$ cat src/rtl/uart_pkg.sv
// rtl/uart_pkg.sv - shared types and constants for the UART TX scheduler
package uart_pkg;

    // Scheduler FSM states
    typedef enum logic [2:0] {
        S_IDLE = 3'd0,
        S_ARB  = 3'd1,
        S_LOAD = 3'd2,
        S_WAIT = 3'd3,
        S_NEXT = 3'd4
    } state_t;

    // Line timing of the attached 8N1 transmitter
    localparam int CLK_PER_BIT    = 5000;
    localparam int BITS_PER_FRAME = 10;
    // Slack on top of one full frame before the watchdog fires
    localparam int TMO_MARGIN     = 10000;

    // Increment a round-robin index, wrapping at n
    function automatic int unsigned wrap_inc(input int unsigned v, input int unsigned n);
        return (v + 1 >= n) ? 0 : v + 1;
    endfunction

endpackage

$ cat src/rtl/uart_tx_scheduler_if.sv
// rtl/uart_tx_scheduler_if.sv - requester and UART TX handshake bundle
interface uart_tx_scheduler_if #(
    parameter int N_REQ = 4,
    parameter int DW    = 8,
    parameter int LEN_W = 4
);
    // requester side
    logic [N_REQ-1:0]       req;
    logic [N_REQ*LEN_W-1:0] req_len;
    logic [N_REQ*DW-1:0]    req_data;
    logic [N_REQ-1:0]       req_ack;
    logic [N_REQ-1:0]       grant;
    // transmitter side
    logic [DW-1:0]          tx_data;
    logic                   tx_start;
    logic                   tx_busy;
    logic                   tx_done;
    // status
    logic                   busy;
    logic                   err;

    // scheduler view
    modport master (
        input  req, req_len, req_data, tx_busy, tx_done,
        output req_ack, grant, tx_data, tx_start, busy, err
    );

    // requesters plus UART engine view
    modport slave (
        output req, req_len, req_data, tx_busy, tx_done,
        input  req_ack, grant, tx_data, tx_start, busy, err
    );
endinterface

$ cat src/rtl/rr_pick.sv
// rtl/rr_pick.sv - rotate-priority pick of the first request at or after rr_ptr
module rr_pick #(
    parameter int N_REQ = 4,
    parameter int IW    = $clog2(N_REQ)
) (
    input  logic [N_REQ-1:0] req,
    input  logic [IW-1:0]    rr_ptr,
    output logic [N_REQ-1:0] win,
    output logic             valid
);

    // one spare bit so rr_ptr + k never overflows before the modulo fold
    logic [IW:0] pos;

    // Scan N_REQ slots starting at rr_ptr; the first set request wins
    always_comb begin
        win   = '0;
        valid = 1'b0;
        pos   = '0;
        for (int k = 0; k < N_REQ; k++) begin
            pos = {1'b0, rr_ptr} + (IW+1)'(k);
            if (pos >= (IW+1)'(N_REQ)) begin
                pos = pos - (IW+1)'(N_REQ);
            end
            if (!valid && req[pos[IW-1:0]]) begin
                win[pos[IW-1:0]] = 1'b1;
                valid            = 1'b1;
            end
        end
    end

endmodule

$ cat src/rtl/uart_tx_scheduler.sv
// rtl/uart_tx_scheduler.sv - round-robin burst scheduler in front of one UART transmitter
module uart_tx_scheduler
    import uart_pkg::*;
#(
    parameter int N_REQ = 4,
    parameter int DW    = 8,
    parameter int LEN_W = 4,
    parameter int TMO   = CLK_PER_BIT * BITS_PER_FRAME + TMO_MARGIN
) (
    input  logic               clk,
    input  logic               res,
    uart_tx_scheduler_if.master bus
);

    localparam int IW = $clog2(N_REQ);
    localparam int WW = $clog2(TMO);

    state_t             state_q, state_d;
    logic [N_REQ-1:0]   grant_q, grant_d;
    logic [N_REQ-1:0]   ack_q, ack_d;
    logic [IW-1:0]      win_q, win_d;
    logic [IW-1:0]      rr_q, rr_d;
    logic [LEN_W-1:0]   rem_q, rem_d;
    logic [WW-1:0]      wdog_q, wdog_d;
    logic [DW-1:0]      tx_data_q, tx_data_d;
    logic               tx_start_q, tx_start_d;
    logic               busy_q, busy_d;
    logic               err_q, err_d;

    logic [N_REQ-1:0]   pick_win;
    logic               pick_valid;
    logic [IW-1:0]      pick_idx;
    logic [LEN_W-1:0]   pick_len;
    logic               win_req;
    logic [DW-1:0]      win_data;
    logic [IW-1:0]      next_ptr;

    rr_pick #(
        .N_REQ (N_REQ),
        .IW    (IW)
    ) u_rr_pick (
        .req    (bus.req),
        .rr_ptr (rr_q),
        .win    (pick_win),
        .valid  (pick_valid)
    );

    // Decode the arbitration winner and the current owner's request lines
    always_comb begin
        pick_idx = '0;
        pick_len = '0;
        win_req  = 1'b0;
        win_data = '0;
        for (int i = 0; i < N_REQ; i++) begin
            if (pick_win[i]) begin
                pick_idx = IW'(i);
                pick_len = bus.req_len[i*LEN_W +: LEN_W];
            end
            if (win_q == IW'(i)) begin
                win_req  = bus.req[i];
                win_data = bus.req_data[i*DW +: DW];
            end
        end
        next_ptr = IW'(wrap_inc(32'(win_q), N_REQ));
    end

    // Next-state and next-output logic of the burst sequencer
    always_comb begin
        state_d    = state_q;
        grant_d    = grant_q;
        win_d      = win_q;
        rr_d       = rr_q;
        rem_d      = rem_q;
        wdog_d     = wdog_q;
        tx_data_d  = tx_data_q;
        tx_start_d = 1'b0;
        ack_d      = '0;
        err_d      = 1'b0;
        case (state_q)
            S_IDLE: begin
                if (|bus.req) begin
                    state_d = S_ARB;
                end
            end
            S_ARB: begin
                // the request may have been withdrawn while we moved here
                if (pick_valid) begin
                    grant_d = pick_win;
                    win_d   = pick_idx;
                    rem_d   = (pick_len == '0) ? LEN_W'(1) : pick_len;
                    state_d = S_LOAD;
                end else begin
                    state_d = S_IDLE;
                end
            end
            S_LOAD: begin
                if (!bus.tx_busy) begin
                    tx_data_d  = win_data;
                    tx_start_d = 1'b1;
                    ack_d      = grant_q;
                    rem_d      = rem_q - LEN_W'(1);
                    wdog_d     = '0;
                    state_d    = S_WAIT;
                end
            end
            S_WAIT: begin
                // tx_done takes priority over a coincident watchdog expiry
                if (bus.tx_done) begin
                    state_d = S_NEXT;
                end else if (wdog_q == WW'(TMO - 1)) begin
                    err_d   = 1'b1;
                    grant_d = '0;
                    rr_d    = next_ptr;
                    state_d = S_IDLE;
                end else if (wdog_q != '1) begin
                    wdog_d = wdog_q + WW'(1);
                end
            end
            S_NEXT: begin
                if (rem_q != '0 && win_req) begin
                    state_d = S_LOAD;
                end else begin
                    grant_d = '0;
                    rr_d    = next_ptr;
                    state_d = S_IDLE;
                end
            end
            default: begin
                grant_d = '0;
                state_d = S_IDLE;
            end
        endcase
        busy_d = (state_d != S_IDLE);
    end

    // State, counters and registered outputs; reset aborts any burst at once
    always_ff @(posedge clk or posedge res) begin
        if (res) begin
            state_q    <= S_IDLE;
            grant_q    <= '0;
            ack_q      <= '0;
            win_q      <= '0;
            rr_q       <= '0;
            rem_q      <= '0;
            wdog_q     <= '0;
            tx_data_q  <= '0;
            tx_start_q <= 1'b0;
            busy_q     <= 1'b0;
            err_q      <= 1'b0;
        end else begin
            state_q    <= state_d;
            grant_q    <= grant_d;
            ack_q      <= ack_d;
            win_q      <= win_d;
            rr_q       <= rr_d;
            rem_q      <= rem_d;
            wdog_q     <= wdog_d;
            tx_data_q  <= tx_data_d;
            tx_start_q <= tx_start_d;
            busy_q     <= busy_d;
            err_q      <= err_d;
        end
    end

    assign bus.grant    = grant_q;
    assign bus.req_ack  = ack_q;
    assign bus.tx_data  = tx_data_q;
    assign bus.tx_start = tx_start_q;
    assign bus.busy     = busy_q;
    assign bus.err      = err_q;

endmodule

$ cat src/flat_wrapper.sv
// flat-port wrapper written by rule: the top's interface ports become plain ports
module uart_tx_scheduler_flat import uart_pkg::*;
#(
    parameter int N_REQ = 4,
    parameter int DW    = 8,
    parameter int LEN_W = 4,
    parameter int TMO   = CLK_PER_BIT * BITS_PER_FRAME + TMO_MARGIN
)
  (clk, res, bus_req, bus_req_len, bus_req_data, bus_tx_busy, bus_tx_done, bus_req_ack, bus_grant, bus_tx_data, bus_tx_start, bus_busy, bus_err);
  uart_tx_scheduler_if #(.N_REQ(N_REQ), .DW(DW), .LEN_W(LEN_W)) bus_i ();
  input  logic clk;
  input  logic res;
  input wire logic [$bits(bus_i.req)-1:0] bus_req;
  input wire logic [$bits(bus_i.req_len)-1:0] bus_req_len;
  input wire logic [$bits(bus_i.req_data)-1:0] bus_req_data;
  input wire logic [$bits(bus_i.tx_busy)-1:0] bus_tx_busy;
  input wire logic [$bits(bus_i.tx_done)-1:0] bus_tx_done;
  output wire logic [$bits(bus_i.req_ack)-1:0] bus_req_ack;
  output wire logic [$bits(bus_i.grant)-1:0] bus_grant;
  output wire logic [$bits(bus_i.tx_data)-1:0] bus_tx_data;
  output wire logic [$bits(bus_i.tx_start)-1:0] bus_tx_start;
  output wire logic [$bits(bus_i.busy)-1:0] bus_busy;
  output wire logic [$bits(bus_i.err)-1:0] bus_err;
  assign bus_i.req = bus_req;
  assign bus_i.req_len = bus_req_len;
  assign bus_i.req_data = bus_req_data;
  assign bus_i.tx_busy = bus_tx_busy;
  assign bus_i.tx_done = bus_tx_done;
  assign bus_req_ack = bus_i.req_ack;
  assign bus_grant = bus_i.grant;
  assign bus_tx_data = bus_i.tx_data;
  assign bus_tx_start = bus_i.tx_start;
  assign bus_busy = bus_i.busy;
  assign bus_err = bus_i.err;
  uart_tx_scheduler #(.N_REQ(N_REQ), .DW(DW), .LEN_W(LEN_W), .TMO(TMO)) u_core (.clk(clk), .res(res), .bus(bus_i));
endmodule
$ cat config.mk
export PLATFORM = ihp-sg13g2
export DESIGN_NAME = uart_tx_scheduler_flat
export DESIGN_NICKNAME = d
export VERILOG_FILES = /design/src/rtl/uart_pkg.sv /design/src/rtl/uart_tx_scheduler_if.sv /design/src/rtl/rr_pick.sv /design/src/rtl/uart_tx_scheduler.sv /design/src/flat_wrapper.sv
export SDC_FILE = /design/constraint.sdc
export NUM_CORES = 1
export LEC_CHECK = 0
export BUFFER_PORTS_ARGS = -buffer_cell sg13g2_buf_4
export CAP_MARGIN = 20
export CORE_ASPECT_RATIO = 1.1
export CORE_MARGIN = 24
export CORE_UTILIZATION = 45
export CTS_CLUSTER_DIAMETER = 150
export CTS_CLUSTER_SIZE = 6
export DETAILED_ROUTE_END_ITERATION = 7
export GPL_TIMING_DRIVEN = 0
export HOLD_SLACK_MARGIN = 0.06
export PLACE_DENSITY_LB_ADDON = 0.3
export SLEW_MARGIN = 20
export SYNTH_ARGS = -nofsm -noshare
export SYNTH_HDL_FRONTEND = slang
export SYNTH_SLANG_ARGS = --single-unit
export TNS_END_PERCENT = 100
$ cat constraint.sdc
create_clock -name clk -period 1.8 [get_ports clk]
set_input_delay 0.45 -clock clk [delete_from_list [all_inputs] [get_ports clk]]
set_output_delay 0.45 -clock clk [all_outputs]
set_load 0.005 [all_outputs]
# After elaboration in Yosys (flattened, before gate mapping)
# Index checks and enable logic that the tools add are counted.
[totals] register_bits=46 latch_bits=0 ramBits=0 mem_bits_ro=0 inputBits=56 output_inout_bits=19 wordCells=158 n_memories=0
[op_classes] addsub=10 n_mul=0 div=0 order_cmp=13 n_eq_ne=16 n_shift=0 mux=76 n_bitwise=5 reduce_logical=27
[op_table] cell="4-bit 2-to-1 mux" n=17
[op_table] cell="16-bit 2-to-1 mux" n=4
[op_table] cell="8-bit 2-to-1 mux" n=4
[op_table] cell="16-bit one-hot mux with 2 select lines" n=1
[op_table] cell="2-bit 2-to-1 mux" n=12
[op_table] cell="1-bit 2-to-1 mux" n=22
[op_table] cell="16-bit by 1-bit adder with 16-bit output (second input constant)" n=1
[op_table] cell="16-bit == test (second input constant)" n=1
[op_table] cell="16-bit != test (second input constant)" n=1
[op_table] cell="4-bit one-hot mux with 4 select lines" n=1
[op_table] cell="3-bit one-hot mux with 5 select lines" n=1
[op_table] cell="3-bit >= comparator (second input constant)" n=4
[op_table] cell="2-bit by 3-bit less-than comparator with 1-bit output (second input constant)" n=4
[op_table] cell="3-bit 2-to-1 mux" n=4
[op_table] cell="4-bit OR" n=3
[op_table] cell="5-bit AND reduction" n=2
[op_table] cell="1-bit binary-select mux with 2-bit select" n=4
[op_table] cell="1-bit demux with 2-bit select" n=4
[op_table] cell="2-bit by 1-bit >= comparator with 1-bit output (second input constant)" n=4
[op_table] cell="1-bit logical AND" n=8
[op_table] cell="2-bit != test (second input constant)" n=4
[op_table] cell="4-bit one-hot mux with 2 select lines" n=1
[op_table] cell="2-bit by 1-bit subtractor with 2-bit output (second input constant)" n=4
[op_table] cell="2-bit by 1-bit adder with 3-bit output (second input constant)" n=2
[op_table] cell="23 further kinds" n=34

# Longest topological paths before layout
# Gate-level depths: netlist of run 1.
[depth] depth_word=22 ltp_mapped=8 depth_no_buf=8

# Modules after synthesis
# A second synthesis of run 1 with hierarchy kept.
[hier_totals] hier_cells=282 area_unflattened_um2=4820.6
[modules_own_cells] mod="uart_tx_scheduler" instances=1 cells_per_inst=260 area_each_um2=4615.6 seq_area_each_um2=2253.5
[modules_own_cells] mod="rr_pick" instances=1 cells_per_inst=22 area_each_um2=205.0 seq_area_each_um2=0.0

# Least setup slack after synthesis of run 1
# Ideal clock, no wire load.
[synth_path] path_type="input to register" from="input bus_req[3]" to="register u_core.rem_q[0]" setup_time_ns=0.119 arrival_ns=1.241 required_ns=1.681 slack_ns=0.440 stages=6 n_path_buf=0 path_cell_list="or2_1 -> a221oi_1 -> and2_1 -> a221oi_1 -> and4_1 -> a21o_1"
[synth_between] elab_chain_cells=20 word_cells_on_any_way=35 classes_between="1 x eq/ne; 23 x mux; 3 x bitwise; 8 x reduce/logical"
[synth_lines] item="start: declaration" line_no="flat_wrapper.sv:13" text="input wire logic [$bits(bus_i.req)-1:0] bus_req;"
[synth_lines] item="1-bit binary-select mux with 2-bit select" line_no="rr_pick.sv:25" text="if (!valid && req[pos[IW-1:0]]) begin"
[synth_lines] item="1-bit 2-to-1 mux (implied by the code)" line_no="rr_pick.sv:25"
[synth_lines] item="1-bit 2-to-1 mux" line_no="rr_pick.sv:25"
[synth_lines] item="1-bit logical NOT" line_no="rr_pick.sv:25"
[synth_lines] item="1-bit logical AND" line_no="rr_pick.sv:25"
[synth_lines] item="1-bit 2-to-1 mux" line_no="rr_pick.sv:25"
[synth_lines] item="1-bit logical NOT" line_no="rr_pick.sv:25"
[synth_lines] item="1-bit logical AND" line_no="rr_pick.sv:25"
[synth_lines] item="1-bit 2-to-1 mux" line_no="rr_pick.sv:25"
[synth_lines] item="1-bit logical NOT" line_no="rr_pick.sv:25"
[synth_lines] item="1-bit logical AND" line_no="rr_pick.sv:25"
[synth_lines] item="4-bit 2-to-1 mux" line_no="rr_pick.sv:25"
[synth_lines] item="4-bit 2-to-1 mux (4 in a row)" line_no="uart_tx_scheduler.sv:55" text="if (pick_win[i]) begin"
[synth_lines] item="4-bit logical NOT" line_no="uart_tx_scheduler.sv:90" text="rem_d = (pick_len == '0) ? LEN_W'(1) : pick_len;"
[synth_lines] item="4-bit 2-to-1 mux" line_no="uart_tx_scheduler.sv:90"
[synth_lines] item="4-bit 2-to-1 mux" line_no="uart_tx_scheduler.sv:87" text="if (pick_valid) begin"
[synth_lines] item="4-bit one-hot mux with 2 select lines" line_no="uart_tx_scheduler.sv:79" text="case (state_q)"
[synth_lines] item="end signal: assignment" line_no="uart_tx_scheduler.sv:156" text="rem_q <= rem_d;"
[synth_lines] item="end: declaration" line_no="uart_tx_scheduler.sv:23" text="logic [LEN_W-1:0] rem_q, rem_d;"
# Several ways; a longest one is shown, not always the timed one. The select of a mux whose other input is x is not followed.
# A chain may end at the register's enable or synchronous reset.

# Worst setup path after layout of run 1
[layout_path] from="input bus_req[2]" to="register u_core.rem_q[0]"
# The elaborated chain is that of the path after synthesis.

==> results.txt, run 1 <==
* DRC violation total after the first TritonRoute iteration: 183
* Global placer's final weighted congestion: 0.540
- Buffers inserted to repair hold after CTS numbered 0.
* Worst slack, placed: 40.0 ps
- Inserted Clock Buffers: 9
* Number of max-slew violations in the final report: 0
* Syn_nets: 338
* Post-route setup slack: 260 ps
- From synthesis to final layout, the design area changed by 28.0%.
* Cell Count, Final, Fillers Out: 383
* Number of cells after detailed placement: 372
* Port buffer count: 74
* Unique masters post-synth: 31
* Internal power: 2630 uW
- In the synthesized netlist, the number of instances is 282.
- The clock network burns 11.4% of the power.
- The analysis attributes to cell leakage a power of 0.284 uW.
- FILL cells: 525
* Number of buffers and inverters on the critical path: 2
- The path class of the tightest hold or removal check is reg2reg.
- For this run, the slowest stage of the critical path takes 380 ps.
- Ordered cell list for the critical path: buf_4 > buf_1 > a21o_1 > a221oi_1 > and2_1 > a221oi_1 > and4_1 > a21o_1
- Maximum achievable frequency: 649 MHz
- The layer flagged by global routing as most heavily used is Metal2.
- The tool flagged a number of max-cap violations equal to 0.
- Required time of the critical path: 1920 ps
- By count the netlist is led by sg13g2_dfrbpq_1 (46), sg13g2_o21ai_1 (39), sg13g2_inv_1 (23), sg13g2_nand2_1 (23), sg13g2_nor2_1 (18).
* Detailed placement HPWL: 8890 um
- Site Rows: 27
- Flip-flop and latch count after synthesis: 46
- CTS saw 46 sinks.
- Final critical-path required period: 1540 ps
- For this run, the number of Yosys warnings is 1.
- In the global route stage, Metal4 resource usage came out at 0%.
* Crit path launch type: input port
- After detailed routing, the number of vias per cell comes to 6.18.
- Path depth of the worst reg2reg path: 6
* Post-synthesis sequential area ratio: 47.4%
* Number of instances resized during post-cts repair: 0
* Logic gate share of total power: 34.3%
- Power Total: 3590 uW
- The number of global-route vias before repair is 2392.
- After clock tree synthesis, the clock-pin slew on the worst setup and hold paths is 40 ps.
- For flop-to-flop paths, the worst setup slack is 260 ps.
* Number of max-fanout violations in the final report: 0
* Final number of setup-violating endpoints: 0
- CP Class: in2reg
- Result of the run: complete, no violations
* Placeable core area: 0.00999 mm2
- I/O pin total: 75
- The final critical path takes up 85.6% of the cycle.
- Switching power: 957 uW
- Dominant synthesized flop cell: sg13g2_dfrbpq_1
- The first global-routing pass estimated 16900 um of wire.
- Kind of cell with the highest combined delay on the critical path: compound AO/OA/AOI/OAI gates
* Cell depth of the worst min-delay path: 2
* Fraction of final layout cells with drive strength greater than 1: 23.2%
- Post-route worst hold slack: 290 ps
- A synthesized cell averages 16.9 um2.
* Metal3 track utilization from global routing: 9.15%
- The repair_antennas step left the layout with diodes totalling 0.
- The clock arrives with 4.10 ps of skew.
- Starting Density: 47.6%
- Global-route usage over all layers: 6.72%
- Endpoint arrival time on the critical path: 1660 ps
- Pin count of the biggest net entering global routing: 9
- Unrepaired setup endpoints after global routing: false
* Rel. slew slack: 81.8%
* Category of the worst setup path capture point: flip-flop
- Sink of the worst hold path: u_core.bus.req_ack[1]
- Net switching is 26.7% of the power.
- IR drop worst, VDD: 6940 uV
- Clock latency on the worst-skew pair: 230 ps
* Hold path startpoint: u_core.bus.grant[1]
- CTS max path bufs: 2
- Dominant cells by area after synthesis: sg13g2_dfrbpq_1 (47%), sg13g2_o21ai_1 (7.4%), sg13g2_mux4_1 (7.2%)
* Total congestion overflow: 0
- Number of nets with antenna violations after routing: 0
- The mapped netlist covers 0.00475 mm2.
- Maximum fanout count along the critical path: 8
* DR vias: 2367
- Top-area cell type share of the netlist area: 47.4%
* Detail-routed net length per standard cell: 28.2 um
- The first detailed-routing pass took 4 iterations.
- Power density of the placed cells: 589 mW/mm2
- Worst Tran Pin Value: 456 ps
- Die footprint: 0.0227 mm2
- TritonCTS clock tree: done
- The final layout contains 439 nets.
- In the post-synthesis netlist, the cell with the most instances is sg13g2_dfrbpq_1.
- After clock tree synthesis, the setup repair step added 0 buffers.
- CP max-delay cell: sg13g2_a221oi_1
- Final hold vios: 0
- Antenna violations before repair: 0
- GRT Metal2 Usage: 19.0%
* Wirelength, routed: 10800 um
- Floorplan die height: 156 um
- sg13g2_dfrbpq_1 takes more of the synthesized area than any other cell.
- Worst flop-to-flop path endpoint: u_core.wdog_q[2]
* # H-tree levels: 3
- Floorplan die width: 146 um
- During tapcell insertion the tool placed 0 well taps.
- Part of the total power dissipated in sequential elements: 54.3%
* DRC errors left: 0
* Reg-to-Reg Start: u_core.wdog_q[11]
- Clock Root Buffer: sg13g2_buf_4
==> power by group through the flow <==
stage	combinational (uW)	clock (uW)	sequential, uW
after floorplan	762	0	1930
after global placement	1170	0	1970
after detailed placement	1230	0	1970
after CTS	1240	418	1950
after global routing	1360	459	1980
final	1230	407	1950
==> logic make-up (layout without fill, tap and decap cells) <==
| kind of cell | after synthesis | in the layout | share of synthesized area (%) |
|---|---|---|---|
| AO/OA/AOI/OAI | 73 | 73 | 15.3 |
| XOR/XNOR | 1 | 1 | 0.305 |
| buffers and inverters | 31 | 132 | 3.89 |
| flip-flops | 46 | 46 | 47.4 |
| multiplexers | 21 | 21 | 11.8 |
| AND/OR/NAND/NOR | 110 | 110 | 21.3 |
==> layout make-up <==
type / count / area (um2) / area share, %
inverter: 24 / 132 / 2.18
multi-input combinational: 205 / 2320 / 38.0
sequential: 46 / 2250 / 37.0
clock inverter: 2 / 10.9 / 0.179
timing repair buffer: 90 / 1190 / 19.6
buffer: 7 / 52.6 / 0.865
clock buffer: 9 / 131 / 2.15
==> worst min-delay path: stages (launching register included) <==
cell and delay, ps:
sg13g2_dfrbpq_1 180, sg13g2_inv_1 40, sg13g2_nor2_1 30
==> worst max-delay path by stage <==
stage	from	to	slack, ps	depth (start not counted)
finish	bus_req[2]	u_core.rem_q[0]	260	8
detailed placement	bus_req[2]	u_core.rem_q[0]	40	8
floorplan	res	u_core.bus.busy	340	1
global placement	res	u_core.bus.grant[1]	-30	2
global route	u_core.state_q[0]	u_core.wdog_q[2]	50	8
CTS	u_core.state_q[0]	u_core.bus.tx_data[5]	240	7
==> per-stage QoR <==
| stage | utilization [%] | cell area [um2] | TNS (ps) |
|---|---|---|---|
| after CTS | 60.9 | 6090 | 0 |
| after global placement | 58.3 | 5830 | -1010 |
| after global routing | 60.9 | 6090 | 0 |
| final | 60.9 | 6090 | 0 |
| after detailed placement | 59.5 | 5940 | 0 |
| after floorplan | - | 4750 | 0 |
==> layout by cell type (no fill, tap or decap), types with 7 or more instances in the layout <==
cell	Yosys	layout
sg13g2_a21oi_1	17	17
sg13g2_a221oi_1	7	7
sg13g2_and2_1	7	7
sg13g2_buf_1	6	22
sg13g2_buf_4	0	83
sg13g2_dfrbpq_1	46	46
sg13g2_inv_1	23	25
sg13g2_mux2_1	12	12
sg13g2_mux4_1	9	9
sg13g2_nand2_1	23	23
sg13g2_nand2b_1	10	10
sg13g2_nand3_1	16	16
sg13g2_nor2_1	18	18
sg13g2_o21ai_1	39	39
==> layer usage <==
metal / part of all wire [%] / wire [um] / vias to the layer above
Metal4: 3.1 / 338 / 0
Metal1: - / - / 1266
Metal2: 58 / 6290 / 1045
Metal5: 0 / 0 / -
Metal3: 39 / 4160 / 56
==> flip-flops by register name, summed over array words and instances (netlist names) <==
| signal | cells |
|---|---|
| u_core.bus.busy | 1 |
| u_core.bus.err | 1 |
| u_core.bus.grant | 4 |
| u_core.bus.req_ack | 4 |
| u_core.bus.tx_data | 8 |
| u_core.bus.tx_start | 1 |
| u_core.rem_q | 4 |
| u_core.rr_q | 2 |
| u_core.state_q | 3 |
| u_core.wdog_q | 16 |
| u_core.win_q | 2 |
Note: power is estimated with default switching activity, not from simulation.
==> inputs of run 2 (changes only) <==
--- a/config.mk
+++ b/config.mk
@@ -7,9 +7,11 @@
 export LEC_CHECK = 0
 export BUFFER_PORTS_ARGS = -buffer_cell sg13g2_buf_4
 export CAP_MARGIN = 20
+export CELL_PAD_IN_SITES_DETAIL_PLACEMENT = 0
+export CELL_PAD_IN_SITES_GLOBAL_PLACEMENT = 2
 export CORE_ASPECT_RATIO = 1.1
 export CORE_MARGIN = 24
-export CORE_UTILIZATION = 45
+export CORE_UTILIZATION = 35
 export CTS_CLUSTER_DIAMETER = 150
 export CTS_CLUSTER_SIZE = 6
 export DETAILED_ROUTE_END_ITERATION = 7
==> results.txt, run 2 (same netlist as run 1, synthesis figures left out) <==
* Capture point of the worst path: u_core.wdog_q[2]
* Floorplan die height: 170 um
- Starting Density: 36.6%
* Path category of the worst min-delay check: reg2reg
* Tapcell count: 0
- The worst path meets setup with 188 ps of slack.
- Layout area overhead: 28.2%
- Maximum fanout count along the critical path: 7
* Number of max-slew violations in the final report: 0
* Maximum achievable frequency: 620 MHz
* Max FFs per register: 16
- Worst R2R Setup Slack: 190 ps
* Layout Nets: 440
- Clock tree synthesis selected as its root buffer the cell sg13g2_buf_4.
* I/O pin total: 75
- The worst setup path is captured at a flip-flop.
* CP Class: reg2reg
* Number of max-fanout violations in the final report: 0
- Crit path launch type: flip-flop
- More flip-flops sit in one register than any other, and that register is u_core.wdog_q.
- Global placer's final weighted congestion: 0.532
- Static leakage power: 0.462 uW
- Port buffer count: 74
- Required time of the critical path: 1900 ps
- In this run the power density over the cells is 586 mW/mm2.
- In this run the number of H-tree levels came out at 3.
- Most common library cell in the layout ignoring fill and taps: sg13g2_buf_4
- TritonCTS clock tree: done
* Placeable core area: 0.0130 mm2
- Path depth of the worst reg2reg path: 6
- Across the run, the number of max-cap violations was 0.
* Global-route usage over all layers: 5.87%
* Top library cells by usage in the layout, fill and taps aside: sg13g2_buf_4 (83), sg13g2_dfrbpq_1 (46), sg13g2_o21ai_1 (39), sg13g2_inv_1 (25)
- Unrepaired setup endpoints after global routing: false
* Wire length of the first global-routing pass: 17900 um
- Setup violations remaining at the end of the flow were counted as 0.
- Once layout is complete, the cells apart from fillers number 384.
- The worst pin sits at a relative slew slack of 80.9%.
- In this run, placement finished with an instance count of 371.
- Worst slack, placed: 11.8 ps
- Clock tree synthesis inserted a total of 9 buffers.
- The clock period could shrink to 1610 ps.
* Clock transition at the registers of the reported paths: 40 ps
- On the final layout, the worst clock skew is 5.74 ps.
- Detail-routed net length per standard cell: 29.0 um
* DRC violation total after the first TritonRoute iteration: 122
- The count of nets left with antenna violations once routing finished came out at 0.
- Result of the run: complete, no violations
- Worst flop-to-flop path endpoint: u_core.wdog_q[2]
* TritonCTS sink count: 46
- CTS max path bufs: 2
- The number of failing hold endpoints at the final stage was 0.
- Antenna violations before repair: 0
- The number of global-route vias before repair was 2602.
* Die footprint: 0.0271 mm2
- The detailed router placed 2378 vias in this run.
* Clock latency on the worst-skew pair: 230 ps
- After detailed placement, the total cell area comes to 0.00594 mm2.
* Count of inserted antenna diode cells: 0
* Source of the critical timing path: u_core.wdog_q[11]
- Wires add up to 11100 um.
- The worst-case IR drop observed on VDD is 5680 uV.
- For this run the aggregate overflow at the end of global routing stands at 0.
- After detailed routing, the number of remaining DRC violations is 0.
- Avg Vias per Cell: 6.19
* Worst Tran Pin Value: 479 ps
- Summing all non-filler instances in the final layout gives an area of 0.00609 mm2.
- Floorplan die width: 159 um
- Site Rows: 31
* Pin count of the biggest net entering global routing: 9
- Fin crit share: 89.6%
- Detailed placement ended at an HPWL of 9090 um.
- For this run, the detailed router's first-pass iteration total came to 4.
* Endpoint arrival time on the critical path: 1710 ps
* Reg-to-Reg Start: u_core.wdog_q[11]
- Cells with a size suffix above 1 make up 23.2% of the layout.
[run 2: final cells by class]
cell class              instances  area [um2]
clock buffers                   9         131
multi-input cells             205        2320
fillers                       790        6900
repair buffers                 91        1200
clock inverters                 2        10.9
flip-flops and latches         46        2250
inverters                      24         132
plain buffers                   7        52.6
[run 2: how the worst min path moves through the flow]
stage                        startpoint                     to  slack, ps  depth (start not counted)
floorplan             u_core.wdog_q[15]      u_core.wdog_q[15]        270                          2
global placement    u_core.bus.grant[1]  u_core.bus.req_ack[1]        280                          2
detailed placement  u_core.bus.grant[0]  u_core.bus.req_ack[0]        290                          2
CTS                 u_core.bus.grant[0]  u_core.bus.req_ack[0]        300                          2
global route        u_core.bus.grant[2]  u_core.bus.req_ack[2]        330                          2
finish              u_core.bus.grant[1]  u_core.bus.req_ack[1]        300                          2
[run 2: layer usage]
layer / global-route usage [%] / routed length [um]
Metal5: 0 / 5
Metal2: 15.2 / 6280
Metal3: 9.09 / 4810
Metal4: 0 / 46
[run 2: worst max-delay path, stage by stage, from the launching register on]
cell and delay [ps]:
sg13g2_dfrbpq_1 220, sg13g2_nand4_1 260, sg13g2_nor3_2 210, sg13g2_o21ai_1 180, sg13g2_o21ai_1 400, sg13g2_o21ai_1 150, sg13g2_o21ai_1 70
[run 2: power by group]
part           internal, uW  total, uW  switching, uW
logic                   654       1220            569
clock network           187        399            212
registers              1790       1950            157
[run 2: timing repair]
| item | 4_1_cts | 5_1_grt |
|---|---|---|
| setup buffers | 0 | 2 |
| endpoints found under the setup margin | 0 | 1 |
| gates resized for setup | 0 | 0 |
| hold buffers | 0 | 0 |
[run 2: metrics by stage]
stage / TNS (ps) / power (uW) / hold slack (ps) / util [%]
3_3_place_gp: -3120 / 3160 / 284 / 44.9
3_5_place_dp: 0 / 3200 / 286 / 45.7
4_1_cts: 0 / 3600 / 302 / 46.8
6_report: 0 / 3570 / 301 / 46.9
2_1_floorplan: 0 / 2700 / 272 / -
5_1_grt: 0 / 3800 / 327 / 46.9
